--- src/rtl/op4_arbiter.sv ---
// Two-port front end for the shared op4 signed 8x8 multiplier: arbitration,
// one issue stage, and a one-entry response buffer per requester.
`timescale 1ns/1ps
module op4_arbiter #(
   parameter logic RR = 1'b1
) (
   input  logic        clk,
   input  logic        rst,

   input  logic        a_valid,
   output logic        a_ready,
   input  logic [11:0] a_op1,
   input  logic [11:0] a_op2,
   output logic        a_res_valid,
   input  logic        a_res_ready,
   output logic [11:0] a_result,

   input  logic        b_valid,
   output logic        b_ready,
   input  logic [11:0] b_op1,
   input  logic [11:0] b_op2,
   output logic        b_res_valid,
   input  logic        b_res_ready,
   output logic [11:0] b_result,

   output logic        busy
);

   localparam int DATA_W = 8;
   localparam int RES_W  = 12;

   typedef enum logic {
      PORT_A = 1'b0,
      PORT_B = 1'b1
   } port_e;

   function automatic logic [RES_W-1:0] trunc_prod(
      input logic signed [DATA_W-1:0] x,
      input logic signed [DATA_W-1:0] y
   );
      logic signed [2*DATA_W-1:0] p;
      p = (2*DATA_W)'(x) * (2*DATA_W)'(y);
      return {{(RES_W-DATA_W){1'b0}}, p[DATA_W-1:0]};
   endfunction

   // Control state
   logic  out_a_q, out_a_d;
   logic  out_b_q, out_b_d;
   port_e last_q, last_d;

   // Issue stage S1
   logic                     vld_p1_q, vld_p1_d;
   port_e                    tag_p1_q, tag_p1_d;
   logic signed [DATA_W-1:0] op1_p1_q, op1_p1_d;
   logic signed [DATA_W-1:0] op2_p1_q, op2_p1_d;

   // Response buffers
   logic             a_res_valid_q, a_res_valid_d;
   logic             b_res_valid_q, b_res_valid_d;
   logic [RES_W-1:0] a_result_q, a_result_d;
   logic [RES_W-1:0] b_result_q, b_result_d;

   logic             a_hs, b_hs;
   logic             elig_a, elig_b;
   logic             cand_a, cand_b;
   logic             grant_a, grant_b;
   logic             acc_a, acc_b;
   logic [RES_W-1:0] prod_p1;

   // Upper operand bits are architecturally ignored.
   logic unused_op_hi;
   assign unused_op_hi = ^{a_op1[11:8], a_op2[11:8], b_op1[11:8], b_op2[11:8]};

   always_comb begin
      a_hs    = a_res_valid_q && a_res_ready;
      b_hs    = b_res_valid_q && b_res_ready;
      // A same-cycle drain frees the slot for a new accept.
      elig_a  = !out_a_q || a_hs;
      elig_b  = !out_b_q || b_hs;
      cand_a  = a_valid && elig_a && !rst;
      cand_b  = b_valid && elig_b && !rst;
      grant_a = cand_a && (!cand_b || !RR || (last_q == PORT_B));
      grant_b = cand_b && !grant_a;
      a_ready = elig_a && grant_a;
      b_ready = elig_b && grant_b;
      acc_a   = a_valid && a_ready;
      acc_b   = b_valid && b_ready;
   end

   always_comb begin
      out_a_d  = out_a_q;
      out_b_d  = out_b_q;
      last_d   = last_q;
      vld_p1_d = acc_a || acc_b;
      tag_p1_d = tag_p1_q;
      op1_p1_d = op1_p1_q;
      op2_p1_d = op2_p1_q;

      if (acc_a) begin
         out_a_d  = 1'b1;
         last_d   = PORT_A;
         tag_p1_d = PORT_A;
         op1_p1_d = a_op1[DATA_W-1:0];
         op2_p1_d = a_op2[DATA_W-1:0];
      end else if (a_hs) begin
         out_a_d  = 1'b0;
      end

      if (acc_b) begin
         out_b_d  = 1'b1;
         last_d   = PORT_B;
         tag_p1_d = PORT_B;
         op1_p1_d = b_op1[DATA_W-1:0];
         op2_p1_d = b_op2[DATA_W-1:0];
      end else if (b_hs) begin
         out_b_d  = 1'b0;
      end
   end

   // ---- S1 -> response buffer: multiplier sits between these registers ----
   assign prod_p1 = trunc_prod(op1_p1_q, op2_p1_q);

   always_comb begin
      a_res_valid_d = a_hs ? 1'b0 : a_res_valid_q;
      b_res_valid_d = b_hs ? 1'b0 : b_res_valid_q;
      a_result_d    = a_result_q;
      b_result_d    = b_result_q;
      if (vld_p1_q) begin
         if (tag_p1_q == PORT_A) begin
            a_res_valid_d = 1'b1;
            a_result_d    = prod_p1;
         end else begin
            b_res_valid_d = 1'b1;
            b_result_d    = prod_p1;
         end
      end
   end

   always_ff @(posedge clk) begin
      if (rst) begin
         out_a_q       <= 1'b0;
         out_b_q       <= 1'b0;
         last_q        <= PORT_B;
         vld_p1_q      <= 1'b0;
         tag_p1_q      <= PORT_A;
         a_res_valid_q <= 1'b0;
         b_res_valid_q <= 1'b0;
         a_result_q    <= '0;
         b_result_q    <= '0;
      end else begin
         out_a_q       <= out_a_d;
         out_b_q       <= out_b_d;
         last_q        <= last_d;
         vld_p1_q      <= vld_p1_d;
         tag_p1_q      <= tag_p1_d;
         a_res_valid_q <= a_res_valid_d;
         b_res_valid_q <= b_res_valid_d;
         a_result_q    <= a_result_d;
         b_result_q    <= b_result_d;
      end
   end

   // Operand registers carry data only and need no reset.
   always_ff @(posedge clk) begin
      op1_p1_q <= op1_p1_d;
      op2_p1_q <= op2_p1_d;
   end

   assign a_res_valid = a_res_valid_q;
   assign b_res_valid = b_res_valid_q;
   assign a_result    = a_result_q;
   assign b_result    = b_result_q;
   assign busy        = out_a_q || out_b_q;

endmodule

--- config.mk ---
export PLATFORM = ihp-sg13g2
export DESIGN_NAME = op4_arbiter
export DESIGN_NICKNAME = d
export VERILOG_FILES = /design/src/rtl/op4_arbiter.sv
export SDC_FILE = /design/constraint.sdc
export NUM_CORES = 1
export LEC_CHECK = 0
export BUFFER_PORTS_ARGS = -buffer_cell sg13g2_buf_2
export CORE_MARGIN = 25
export CORE_UTILIZATION = 59
export DETAILED_ROUTE_END_ITERATION = 12
export PLACE_DENSITY = 0.93
export SLEW_MARGIN = 0
export SYNTH_ARGS = -nofsm -noshare
export SYNTH_HDL_FRONTEND = slang
export SYNTH_SLANG_ARGS = --single-unit
--- constraint.sdc ---
create_clock -name clk -period 3.46 [get_ports clk]
set_clock_uncertainty 0.1 [all_clocks]
set_input_delay 0.692 -clock clk [delete_from_list [all_inputs] [get_ports clk]]
set_output_delay 0.692 -clock clk [all_outputs]
set_load 0.005 [all_outputs]
# ---- Word-level counts from Yosys, hierarchy flattened
# Index checks and enable logic that the tools add are counted.
dict set report word_totals {
  ff_bits 39
  inputBits 54
  output_inout_bits 29
  word_cells 57
}
dict set report op_classes {
  n_mul 1
  mux 16
  bitwise 1
  n_reduce_logical 28
}
# op count
set op_table {}
lappend op_table {{$mux 8} 4}
lappend op_table {{$logic_and 1x1->1} 12}
lappend op_table {{$mux 1} 12}
lappend op_table {{$mul 8x8->8} 1}
lappend op_table {{$reduce_bool 2->1} 3}
lappend op_table {{$logic_not 1->1} 5}
lappend op_table {{$logic_or 1x1->1} 5}
lappend op_table {{$reduce_and 2->1} 2}
lappend op_table {{$reduce_or 2->1} 1}
lappend op_table {{$not 1->1} 1}

# ---- Longest topological paths before layout
# Gate-level depths: netlist (run 1).
dict set report logic_depth {
  depth_word 12
  mapped_depth 12
}

# ---- Worst setup path after synthesis (run 1)
# No wires, ideal clock.
dict set report synth_timing {
  path_type {input -> output}
  from {input b_res_ready}
  to {output b_ready}
  t_arrival_ps 1574
  t_required_ps 2668
  path_slack_ps 1094
  path_stages 6
  path_buffers 1
  cell_sequence {a21oi_1 nand2b_1 nor2_1 nor3_1 nor3_1 buf_1}
}
dict set report synth_via {
  elab_chain_len 10
}
# element line_no
set synth_rtl {}
lappend synth_rtl {{start, declared} 23} ;# input logic b_res_ready,
lappend synth_rtl {{$logic_and 1x1->1 *} 76} ;# b_hs = b_res_valid_q && b_res_ready;
lappend synth_rtl {{$logic_or 1x1->1 *} 79} ;# elig_b = !out_b_q || b_hs;
lappend synth_rtl {{$logic_and 1x1->1 (2 in series)} 81} ;# cand_b = b_valid && elig_b && !rst;
lappend synth_rtl {{$logic_not 1->1} 82} ;# grant_a = cand_a && (!cand_b || !RR || (last_q == PORT_B));
lappend synth_rtl {{$logic_or 1x1->1} 82}
lappend synth_rtl {{$logic_and 1x1->1} 82}
lappend synth_rtl {{$logic_not 1->1} 83} ;# grant_b = cand_b && !grant_a;
lappend synth_rtl {{$logic_and 1x1->1} 83}
lappend synth_rtl {{$logic_and 1x1->1 *} 85} ;# b_ready = elig_b && grant_b;
lappend synth_rtl {{end, declared} 19} ;# output logic b_ready,
# Every way passes the cells marked *; elsewhere a longest branch is shown, timed or not.

# ---- Final worst setup path (run 1)
# Ends and elaborated chain as after synthesis.

==> results.sh, run 1 <==
export IMPL_fillers=414
export IMPL_metal4RoutedLength_um=638
export IMPL_r2r_start="op2_p1_q[2]"
export IMPL_drt_wl_total_mm=10.95
export IMPL_clk_latency_ps=230
export IMPL_p_comb_share_pct=43.4
export IMPL_io_pin_count=83
export IMPL_tapCellCount=0
export IMPL_diodes=0
export IMPL_die_y_um=144.4
export IMPL_netlist_area_leader_share_pct=36.32
export IMPL_synth_area_sq_mm=0.005262
export IMPL_yosysWarnings=1
export IMPL_fin_util_pct=71.90
export IMPL_drcViolationCount=0
export IMPL_yosys_area_top_type="dfrbpq_1"
export IMPL_root_buffer="buf_4"
export IMPL_layout_nets=546
export IMPL_pwr_share_clk_pct=11.4
export IMPL_final_setup_viol_count=0
export IMPL_regArea_sq_mm=0.001911
export IMPL_areaGrowthSynthToFinish_pct=16.03
export IMPL_core_area_sq_mm=0.008491
export IMPL_max_cap_violations=0
export IMPL_status="finished clean"
export IMPL_initial_core_util_pct=61.97
export IMPL_grt_usage_pct=7.131
export IMPL_p_sw_w=0.0005755
export IMPL_power_leakage_nw=179.2
export IMPL_io_buffers=58
export IMPL_metal2_length_mm=6.095
export IMPL_worstSetupStartpointType="input pin"
export IMPL_p_sw_share_pct=33.65
export IMPL_grt_overflow_total=0
export IMPL_internal_power_w=0.001135
export IMPL_drt_pass1_iter_count=4
export IMPL_cp_required_ps=2670
export IMPL_rows=24
export IMPL_cts_clk_slew_worst_paths_ps=40
export IMPL_yosysMostFrequentCell="nand2_1"
export IMPL_cp_end_kind="primary output"
export IMPL_numClockSinks=39
export IMPL_vdd_drop_max_uv=5070
export IMPL_r2r_end="b_result[7]"
export IMPL_cts_setup_buffers=0
export IMPL_path_class="in -> out"
export IMPL_final_antenna_net_count=0
export IMPL_critPathLaunch="b_res_ready"
export IMPL_tritoncts="built"
export IMPL_slew_headroom_pct=84.99
export IMPL_multi_input_area_sq_mm=0.002874
export IMPL_htreeDepth=3
export IMPL_slew_violations=0
export IMPL_period_minus_slack_ps=2444
export IMPL_clockBufferDepth=2
export IMPL_seq_power_share_pct=45.2
export IMPL_r2r_slack_ps=1180
export IMPL_grt_max_degree=9
export IMPL_synth_ff_latch_count=39
export IMPL_cts_resized=0
export IMPL_syn_area_per_cell_sq_um=13.74
export IMPL_totalPowerFinal_w=0.001710
export IMPL_worst_slack_ps=1016
export IMPL_antenna_found_initial=0
export IMPL_cp_arrival_ps=1650
export IMPL_ys_seq_area_share_pct=36.32
export IMPL_die_w_um=144.4
export IMPL_synth_cells=383
export IMPL_place_gp_congestion=0.5007
export IMPL_min_period_over_period_pct=70.64
export IMPL_via_per_inst=5.762
export IMPL_post_synth_num_cell_types=32
export IMPL_num_vias=2829
export IMPL_cts_buffers=9
export IMPL_synthFlopType="dfrbpq_1"
export IMPL_r2r_worst_path_cells=11
export IMPL_grt_pass1_vias=2740
export IMPL_hold_class="reg -> reg"
export IMPL_grt_pass1_wl_mm=17.28
export IMPL_drv_fanout=0
export IMPL_synthTopCellsByCount="nand2_1, dfrbpq_1, o21ai_1"
export IMPL_route_metal3_wl_mm=4.218
export IMPL_dieArea_sq_mm=0.02086
export IMPL_endpoint="b_ready"
export IMPL_layout_drive_gt1_share_pct=14.66
export IMPL_wl_per_cell_um=22.31
export IMPL_cts_hold_buffers=0
export IMPL_fmax_mhz=409.1
export IMPL_finalSetupTns_ps=0
export IMPL_dp_hpwl_mm=9.053
export IMPL_crit_fanout=7
export IMPL_ys_top_cells_by_area="dfrbpq_1, nand2_1, xnor2_1"
export IMPL_pre_cts_ws_ps=1015
export IMPL_worst_pin_slew_ps=376.3
export IMPL_p_per_area_mw_per_mm2=280.1
export IMPL_finalHoldViolCount=0
export IMPL_rsz0062_at_grt="false"
export IMPL_drt_iter0_markers=278
[registers in the layout, indices dropped and copies added, names as in the netlist]
register / flops
tag_p1_q: 1
op1_p1_q: 8
a_result: 8
b_res_valid: 1
a_res_valid: 1
out_a_q: 1
vld_p1_q: 1
out_b_q: 1
last_q: 1
b_result: 8
op2_p1_q: 8
[stage by stage]
| stage | hold WS, ps | instance area (sq um) | std cells |
|---|---|---|---|
| floorplan | 178.1 | 5588 | 428 |
| global placement | 187.3 | 5969 | 481 |
| detailed placement | 191.1 | 5969 | 481 |
| CTS | 203.4 | 6105 | 491 |
| global route | 223.1 | 6105 | 491 |
| finish | 201.4 | 6105 | 491 |
[cell usage in the layout, fill, tap and decap left out, types with 9 or more instances in the layout]
cell,count
buf_2,58
nand2_1,56
dfrbpq_1,39
tiehi,39
o21ai_1,35
buf_1,28
a22oi_1,27
xnor2_1,26
a21oi_1,23
inv_1,22
nor2_1,18
nor2b_1,14
nand2b_1,13
nand3_1,13
nand4_1,10
xor2_1,9
buf_4,9
[worst min-delay path by stage]
stage | startpoint | end | cells past startpoint | slack, ps
CTS | a_result[4] | a_result[4] | 2 | 200
global placement | b_result[0] | b_result[0] | 2 | 190
detailed placement | a_result[4] | a_result[4] | 2 | 190
global route | a_result[4] | a_result[4] | 2 | 220
floorplan | op2_p1_q[7] | op2_p1_q[7] | 2 | 180
finish | a_result[4] | a_result[4] | 2 | 200
[final cells by class]
type	instances	share of cell area (%)
multi-input cells	288	47.07
flip-flops and latches	39	31.29
repair buffers	86	11.95
tie cells	47	5.587
clock buffers	9	2.140
inverters	21	1.872
clock inverters	1	0.08915
[cells by family after synthesis]
logic type | Yosys count | synth area share, %
simple gates | 154 | 25.38
compound gates | 95 | 18.16
buf+inv | 54 | 8.795
flops | 39 | 36.32
xor+xnor | 35 | 9.657
mux | 4 | 1.414
other cells | 2 | 0.2759
[power groups by stage]
stage          Sequential [W]  Combinational (W)  Clock, W
4_1_cts              0.000772           0.000737  0.000200
6_report             0.000772           0.000742  0.000196
3_3_place_gp         0.000773           0.000697         0
3_5_place_dp         0.000778           0.000734         0
5_1_grt              0.000780           0.000826  0.000218
2_1_floorplan        0.000758           0.000611         0
[per-layer routing]
metal   track usage, %  vias up  share of wire, %
Metal1               -     1498                 -
Metal2           20.19     1211                56
Metal3           9.588      120                39
Metal4               0        0               5.8
Metal5               0        -                 0
[critical path, stage by stage]
cell and delay (ps):
buf_2 60, a21oi_1 80, nand2b_1 140, nor2_1 110, nor3_1 80, nor3_1 310
buf_2 170
(Power assumes the default switching activity.)
==> run 2: changes to the inputs <==
ABC_AREA = 1   (was not set)
CORE_UTILIZATION = 49   (was 59)
PLACE_DENSITY = 0.83   (was 0.93)
clock period = 2.1 ns   (was 3.46 ns; I/O delays follow)
==> results.sh, run 2 <==
export IMPL_status="finished clean"
export IMPL_via_per_inst=5.281
export IMPL_synth_simple_area_share_pct=23.49
export IMPL_dieArea_sq_mm=0.02237
export IMPL_drt_wl_total_mm=9.233
export IMPL_synthMuxAreaShare_pct=0
export IMPL_synth_compound_area_share_pct=17.32
export IMPL_tritoncts="built"
export IMPL_vdd_drop_max_uv=7998
export IMPL_synth_area_sq_mm=0.004859
export IMPL_whs_ps=206.9
export IMPL_fmax_mhz=529.6
export IMPL_io_pin_count=83
export IMPL_grt_usage_pct=5.692
export IMPL_num_vias=2540
export IMPL_cts_buffers=9
export IMPL_place_gp_congestion=0.5473
export IMPL_cp_arrival_ps=1890
export IMPL_ys_top_cells_by_area="dfrbpq_1, nand2_1, xnor2_1"
export IMPL_netlist_area_leader_share_pct=39.33
export IMPL_cp_required_ps=2100
export IMPL_worst_pin_slew_ps=232.3
export IMPL_crit_chain="nand2_2 > inv_1 > nand2_2 > nand3_1 > nand2_1 > nand2_2 > nand2_2 > inv_2 > nand3_1 > buf_2 > nand3_1 > inv_1 > a21oi_2 > nand3_1 > nand2_1 > xor2_1 > a21oi_1"
export IMPL_path_class="reg -> reg"
export IMPL_crit_fanout=8
export IMPL_areaGrowthSynthToFinish_pct=19.42
export IMPL_critPathSlowestCell="dfrbpq_1"
export IMPL_wl_per_cell_um=19.20
export IMPL_die_w_um=149.6
export IMPL_slew_headroom_pct=90.73
export IMPL_grt_pass1_wl_mm=14.31
export IMPL_hold_class="reg -> reg"
export IMPL_endpoint="b_result[6]"
export IMPL_clockBufferDepth=2
export IMPL_final_cell_mix="nand2_1, buf_2, inv_1"
export IMPL_numClockSinks=39
export IMPL_io_buffers=58
export IMPL_synth_comb_area_leader="simple AND/OR/NAND/NOR gates"
export IMPL_yosysWarnings=1
export IMPL_grt_overflow_total=0
export IMPL_diodes=0
export IMPL_root_buffer="buf_4"
export IMPL_synthTopCellsByCount="nand2_1, inv_1, dfrbpq_1"
export IMPL_synth_cells=367
export IMPL_syn_area_per_cell_sq_um=13.24
export IMPL_min_period_over_period_pct=89.92
export IMPL_drcViolationCount=0
export IMPL_r2r_end="b_result[6]"
export IMPL_worstSetupStartpointType="flop"
export IMPL_final_setup_viol_count=0
export IMPL_cp_end_kind="flop"
export IMPL_critPathLaunch="op1_p1_q[1]"
export IMPL_antenna_found_initial=0
export IMPL_synth_xor_area_share_pct=9.859
export IMPL_finalSetupTns_ps=0
export IMPL_drv_fanout=0
export IMPL_tapCellCount=0
export IMPL_period_minus_slack_ps=1888
export IMPL_initial_core_util_pct=52.00
export IMPL_totalPowerFinal_w=0.002603
export IMPL_r2r_start="op1_p1_q[1]"
export IMPL_layout_nets=536
export IMPL_finalHoldViolCount=0
export IMPL_rsz0062_at_grt="false"
export IMPL_pre_cts_ws_ps=210.1
export IMPL_r2r_slack_ps=210
export IMPL_cts_resized=0
export IMPL_post_synth_num_cell_types=24
export IMPL_yosys_area_top_type="dfrbpq_1"
export IMPL_ys_seq_area_share_pct=39.33
export IMPL_yosysMostFrequentCell="nand2_1"
export IMPL_p_per_area_mw_per_mm2=448.6
export IMPL_r2r_worst_path_cells=17
export IMPL_power_leakage_nw=250.2
export IMPL_fin_area_sq_mm=0.005802
export IMPL_cts_clk_slew_worst_paths_ps=40
export IMPL_die_y_um=149.6
export IMPL_htreeDepth=3
export IMPL_synth_ff_latch_count=39
export IMPL_drt_iter0_markers=116
export IMPL_final_antenna_net_count=0
export IMPL_max_cap_violations=0
export IMPL_core_area_sq_mm=0.009344
export IMPL_grt_pass1_vias=2511
export IMPL_cts_setup_buffers=0
export IMPL_cts_hold_buffers=0
export IMPL_drt_pass1_iter_count=4
export IMPL_clk_latency_ps=220
export IMPL_synthFlopType="dfrbpq_1"
export IMPL_rows=25
export IMPL_grt_max_degree=9
export IMPL_worst_slack_ps=211.6
export IMPL_slew_violations=0
export IMPL_post_dp_cell_area_sq_mm=0.005657
export IMPL_critPathMaxStageDelay_ps=270
export IMPL_dp_hpwl_mm=7.826
export IMPL_layout_drive_gt1_share_pct=18.92
run 2: cell families after synthesis:
group / after synthesis
other: 2
flip-flops: 39
XOR/XNOR: 33
buffers and inverters: 70
AO/OA/AOI/OAI: 87
AND/OR/NAND/NOR: 136
run 2: worst max-delay path, delay by kind of cell, from the launching register on:
family,cells,cell delay (ps)
AND/OR/NAND/NOR,10,840
flip-flops,1,270
buffers and inverters,4,270
AO/OA/AOI/OAI,2,150
XOR/XNOR,1,130
run 2: power breakdown:
group	internal [W]	switching, W
clock network	0.000158	0.000157
logic	0.000438	0.000599
registers	0.00117	0.0000850
total	0.00176	0.000841
run 2: metal layers:
layer	global-route usage (%)	vias to the layer above	wire, um
Metal1	-	1411	-
Metal2	13.87	1081	4844
Metal3	9.384	48	4176
Metal4	0	0	212
Metal5	0	-	0
run 2: metrics by stage:
stage          util, %  cells
4_1_cts          62.00    480
5_1_grt          62.10    481
6_report         62.10    481
2_1_floorplan        -    412
3_3_place_gp     60.54    470
3_5_place_dp     60.54    470
run 2: layout make-up:
| class | count | area, sq um |
|---|---|---|
| Fill cell | 494 | 3542 |
| Multi-Input combinational cell | 256 | 2462 |
| Sequential cell | 39 | 1911 |
| Timing Repair Buffer | 76 | 658.6 |
| Tie cell | 47 | 341.1 |
| Inverter | 53 | 293.9 |
| Clock buffer | 9 | 130.6 |
| Clock inverter | 1 | 5.443 |
run 2: how the worst min path moves through the flow:
stage / startpoint / to / slack, ps / cells after the start
2_1_floorplan: op1_p1_q[7] / op1_p1_q[7] / 180 / 2
3_3_place_gp: op1_p1_q[7] / op1_p1_q[7] / 190 / 2
3_5_place_dp: op1_p1_q[7] / op1_p1_q[7] / 190 / 2
4_1_cts: op1_p1_q[7] / op1_p1_q[7] / 200 / 2
5_1_grt: rst / a_res_valid / 230 / 2
6_report: op1_p1_q[7] / op1_p1_q[7] / 210 / 2
==> run 3: changes to the inputs <==
==> constraint.sdc (replaced) <==
create_clock -name clk -period 2.1 [get_ports clk]
set_clock_uncertainty 0.1 [all_clocks]
set_input_delay 0.21 -clock clk [delete_from_list [all_inputs] [get_ports clk]]
set_output_delay 0.21 -clock clk [all_outputs]
set_load 0.005 [all_outputs]
==> results.sh, run 3 (synthesis results as in run 2) <==
export IMPL_status="finished clean"
export IMPL_worst_pin_slew_ps=230.8
export IMPL_drt_wl_total_mm=9.314
export IMPL_cp_end_kind="flop"
export IMPL_grt_pass1_wl_mm=14.98
export IMPL_slew_violations=0
export IMPL_place_gp_congestion=0.5580
export IMPL_io_buffers=58
export IMPL_tritoncts="built"
export IMPL_layout_nets=534
export IMPL_r2r_end="b_result[6]"
export IMPL_final_antenna_net_count=0
export IMPL_metal2_length_mm=4.908
export IMPL_r2r_worst_path_cells=17
export IMPL_io_pin_count=83
export IMPL_route_metal3_wl_mm=4.297
export IMPL_drt_pass1_iter_count=4
export IMPL_diodes=0
export IMPL_slew_headroom_pct=90.80
export IMPL_grt_usage_pct=5.914
export IMPL_die_y_um=149.6
export IMPL_critPathLaunch="op1_p1_q[1]"
export IMPL_rows=25
export IMPL_cts_clk_slew_worst_paths_ps=40
export IMPL_dieArea_sq_mm=0.02237
export IMPL_via_per_inst=5.157
export IMPL_cp_required_ps=2110
export IMPL_areaGrowthSynthToFinish_pct=19.08
export IMPL_vdd_drop_max_uv=6977
export IMPL_clk_latency_ps=230
export IMPL_htreeDepth=3
export IMPL_cp_arrival_ps=1890
export IMPL_drcViolationCount=0
export IMPL_metal4RoutedLength_um=108
export IMPL_totalPowerFinal_w=0.002600
export IMPL_cts_resized=0
export IMPL_path_class="reg -> reg"
export IMPL_drv_fanout=0
export IMPL_endpoint="b_result[6]"
export IMPL_finalSetupTns_ps=0
export IMPL_grt_overflow_total=0
export IMPL_rsz0062_at_grt="false"
export IMPL_grt_max_degree=9
export IMPL_layout_drive_gt1_share_pct=18.79
export IMPL_root_buffer="buf_4"
export IMPL_worstSetupStartpointType="flop"
export IMPL_min_period_over_period_pct=89.68
export IMPL_p_per_area_mw_per_mm2=449.3
export IMPL_antenna_found_initial=0
export IMPL_tapCellCount=0
export IMPL_r2r_slack_ps=220
export IMPL_final_setup_viol_count=0
export IMPL_numClockSinks=39
export IMPL_num_vias=2470
export IMPL_die_w_um=149.6
export IMPL_layout_commonest_cell="nand2_1"
export IMPL_final_cell_mix="nand2_1, buf_2, inv_1"
export IMPL_grt_pass1_vias=2534
export IMPL_dp_hpwl_mm=7.808
export IMPL_fmax_mhz=531.0
export IMPL_r2r_start="op1_p1_q[1]"
export IMPL_core_area_sq_mm=0.009344
export IMPL_cts_buffers=9
export IMPL_wl_per_cell_um=19.44
export IMPL_initial_core_util_pct=52.00
export IMPL_period_minus_slack_ps=1883
export IMPL_power_leakage_nw=251.9
export IMPL_clockBufferDepth=2
export IMPL_hold_class="in -> reg"
export IMPL_crit_fanout=8
export IMPL_drt_iter0_markers=100
export IMPL_max_cap_violations=0
export IMPL_finalHoldViolCount=0
export IMPL_cts_hold_buffers=0
-- run 3: cell type report --
| type | count | area, sq um |
|---|---|---|
| fill | 508 | 3558 |
| sequential | 39 | 1911 |
| inverter | 53 | 293.9 |
| multi-input combinational | 256 | 2462 |
| clock buffer | 9 | 130.6 |
| tie | 47 | 341.1 |
| timing repair buffer | 74 | 642.3 |
| clock inverter | 1 | 5.443 |
-- run 3: report_power, final --
part / switching (W) / internal [W] / total (W)
clock: 0.000163 / 0.000158 / 0.000322
combinational: 0.000590 / 0.000437 / 0.00103
sequential: 0.0000860 / 0.00117 / 0.00125
-- run 3: layer usage --
| metal | global-route usage [%] | vias up | part of all wire, % |
|---|---|---|---|
| Metal1 | - | 1403 | - |
| Metal3 | 9.704 | 24 | 46 |
| Metal2 | 14.48 | 1043 | 53 |
| Metal5 | 0 | - | 0 |
| Metal4 | 0 | 0 | 1.2 |
-- run 3: repair_timing --
item | 4_1_cts | 5_1_grt
endpoints found under the hold margin | 0 | 0
setup buffers | 0 | 2
endpoints found under the setup margin | 0 | 3
-- run 3: how the worst min path moves through the flow --
| stage | depth (start not counted) | start | to | slack, ps |
|---|---|---|---|---|
| floorplan | 1 | rst | a_res_valid | 160 |
| global placement | 2 | op1_p1_q[7] | op1_p1_q[7] | 200 |
| detailed placement | 2 | op1_p1_q[7] | op1_p1_q[7] | 190 |
| CTS | 2 | rst | a_res_valid | 40 |
| global route | 2 | rst | b_res_valid | 30 |
| finish | 2 | rst | a_res_valid | 40 |
-- run 3: per-stage QoR --
step                util, %  area [sq um]  hold slack (ps)  instances  setup WS (ps)
global placement      60.31          5636            195.5        467          293.0
CTS                   61.77          5772            38.31        477          195.6
detailed placement    60.31          5636            194.3        467          206.7
finish                61.92          5786            43.70        479          216.6
global route          61.92          5786            34.18        479          10.36
floorplan                 -          5186            162.7        412          474.0
-- run 3: critical path, stage by stage, from the launching register on --
cell and delay, ps:
dfrbpq_1 290, nand2_2 120, inv_1 60, nand2_2 50
nand2_1 40, nand2_1 60, nand2_1 50, nand2_2 80
nand2_2 60, inv_2 30, nand3_1 80, buf_1 110
nand3_1 140, nand3_1 90, nand3_1 120, nand2_1 70
xor2_1 140, a21oi_1 80
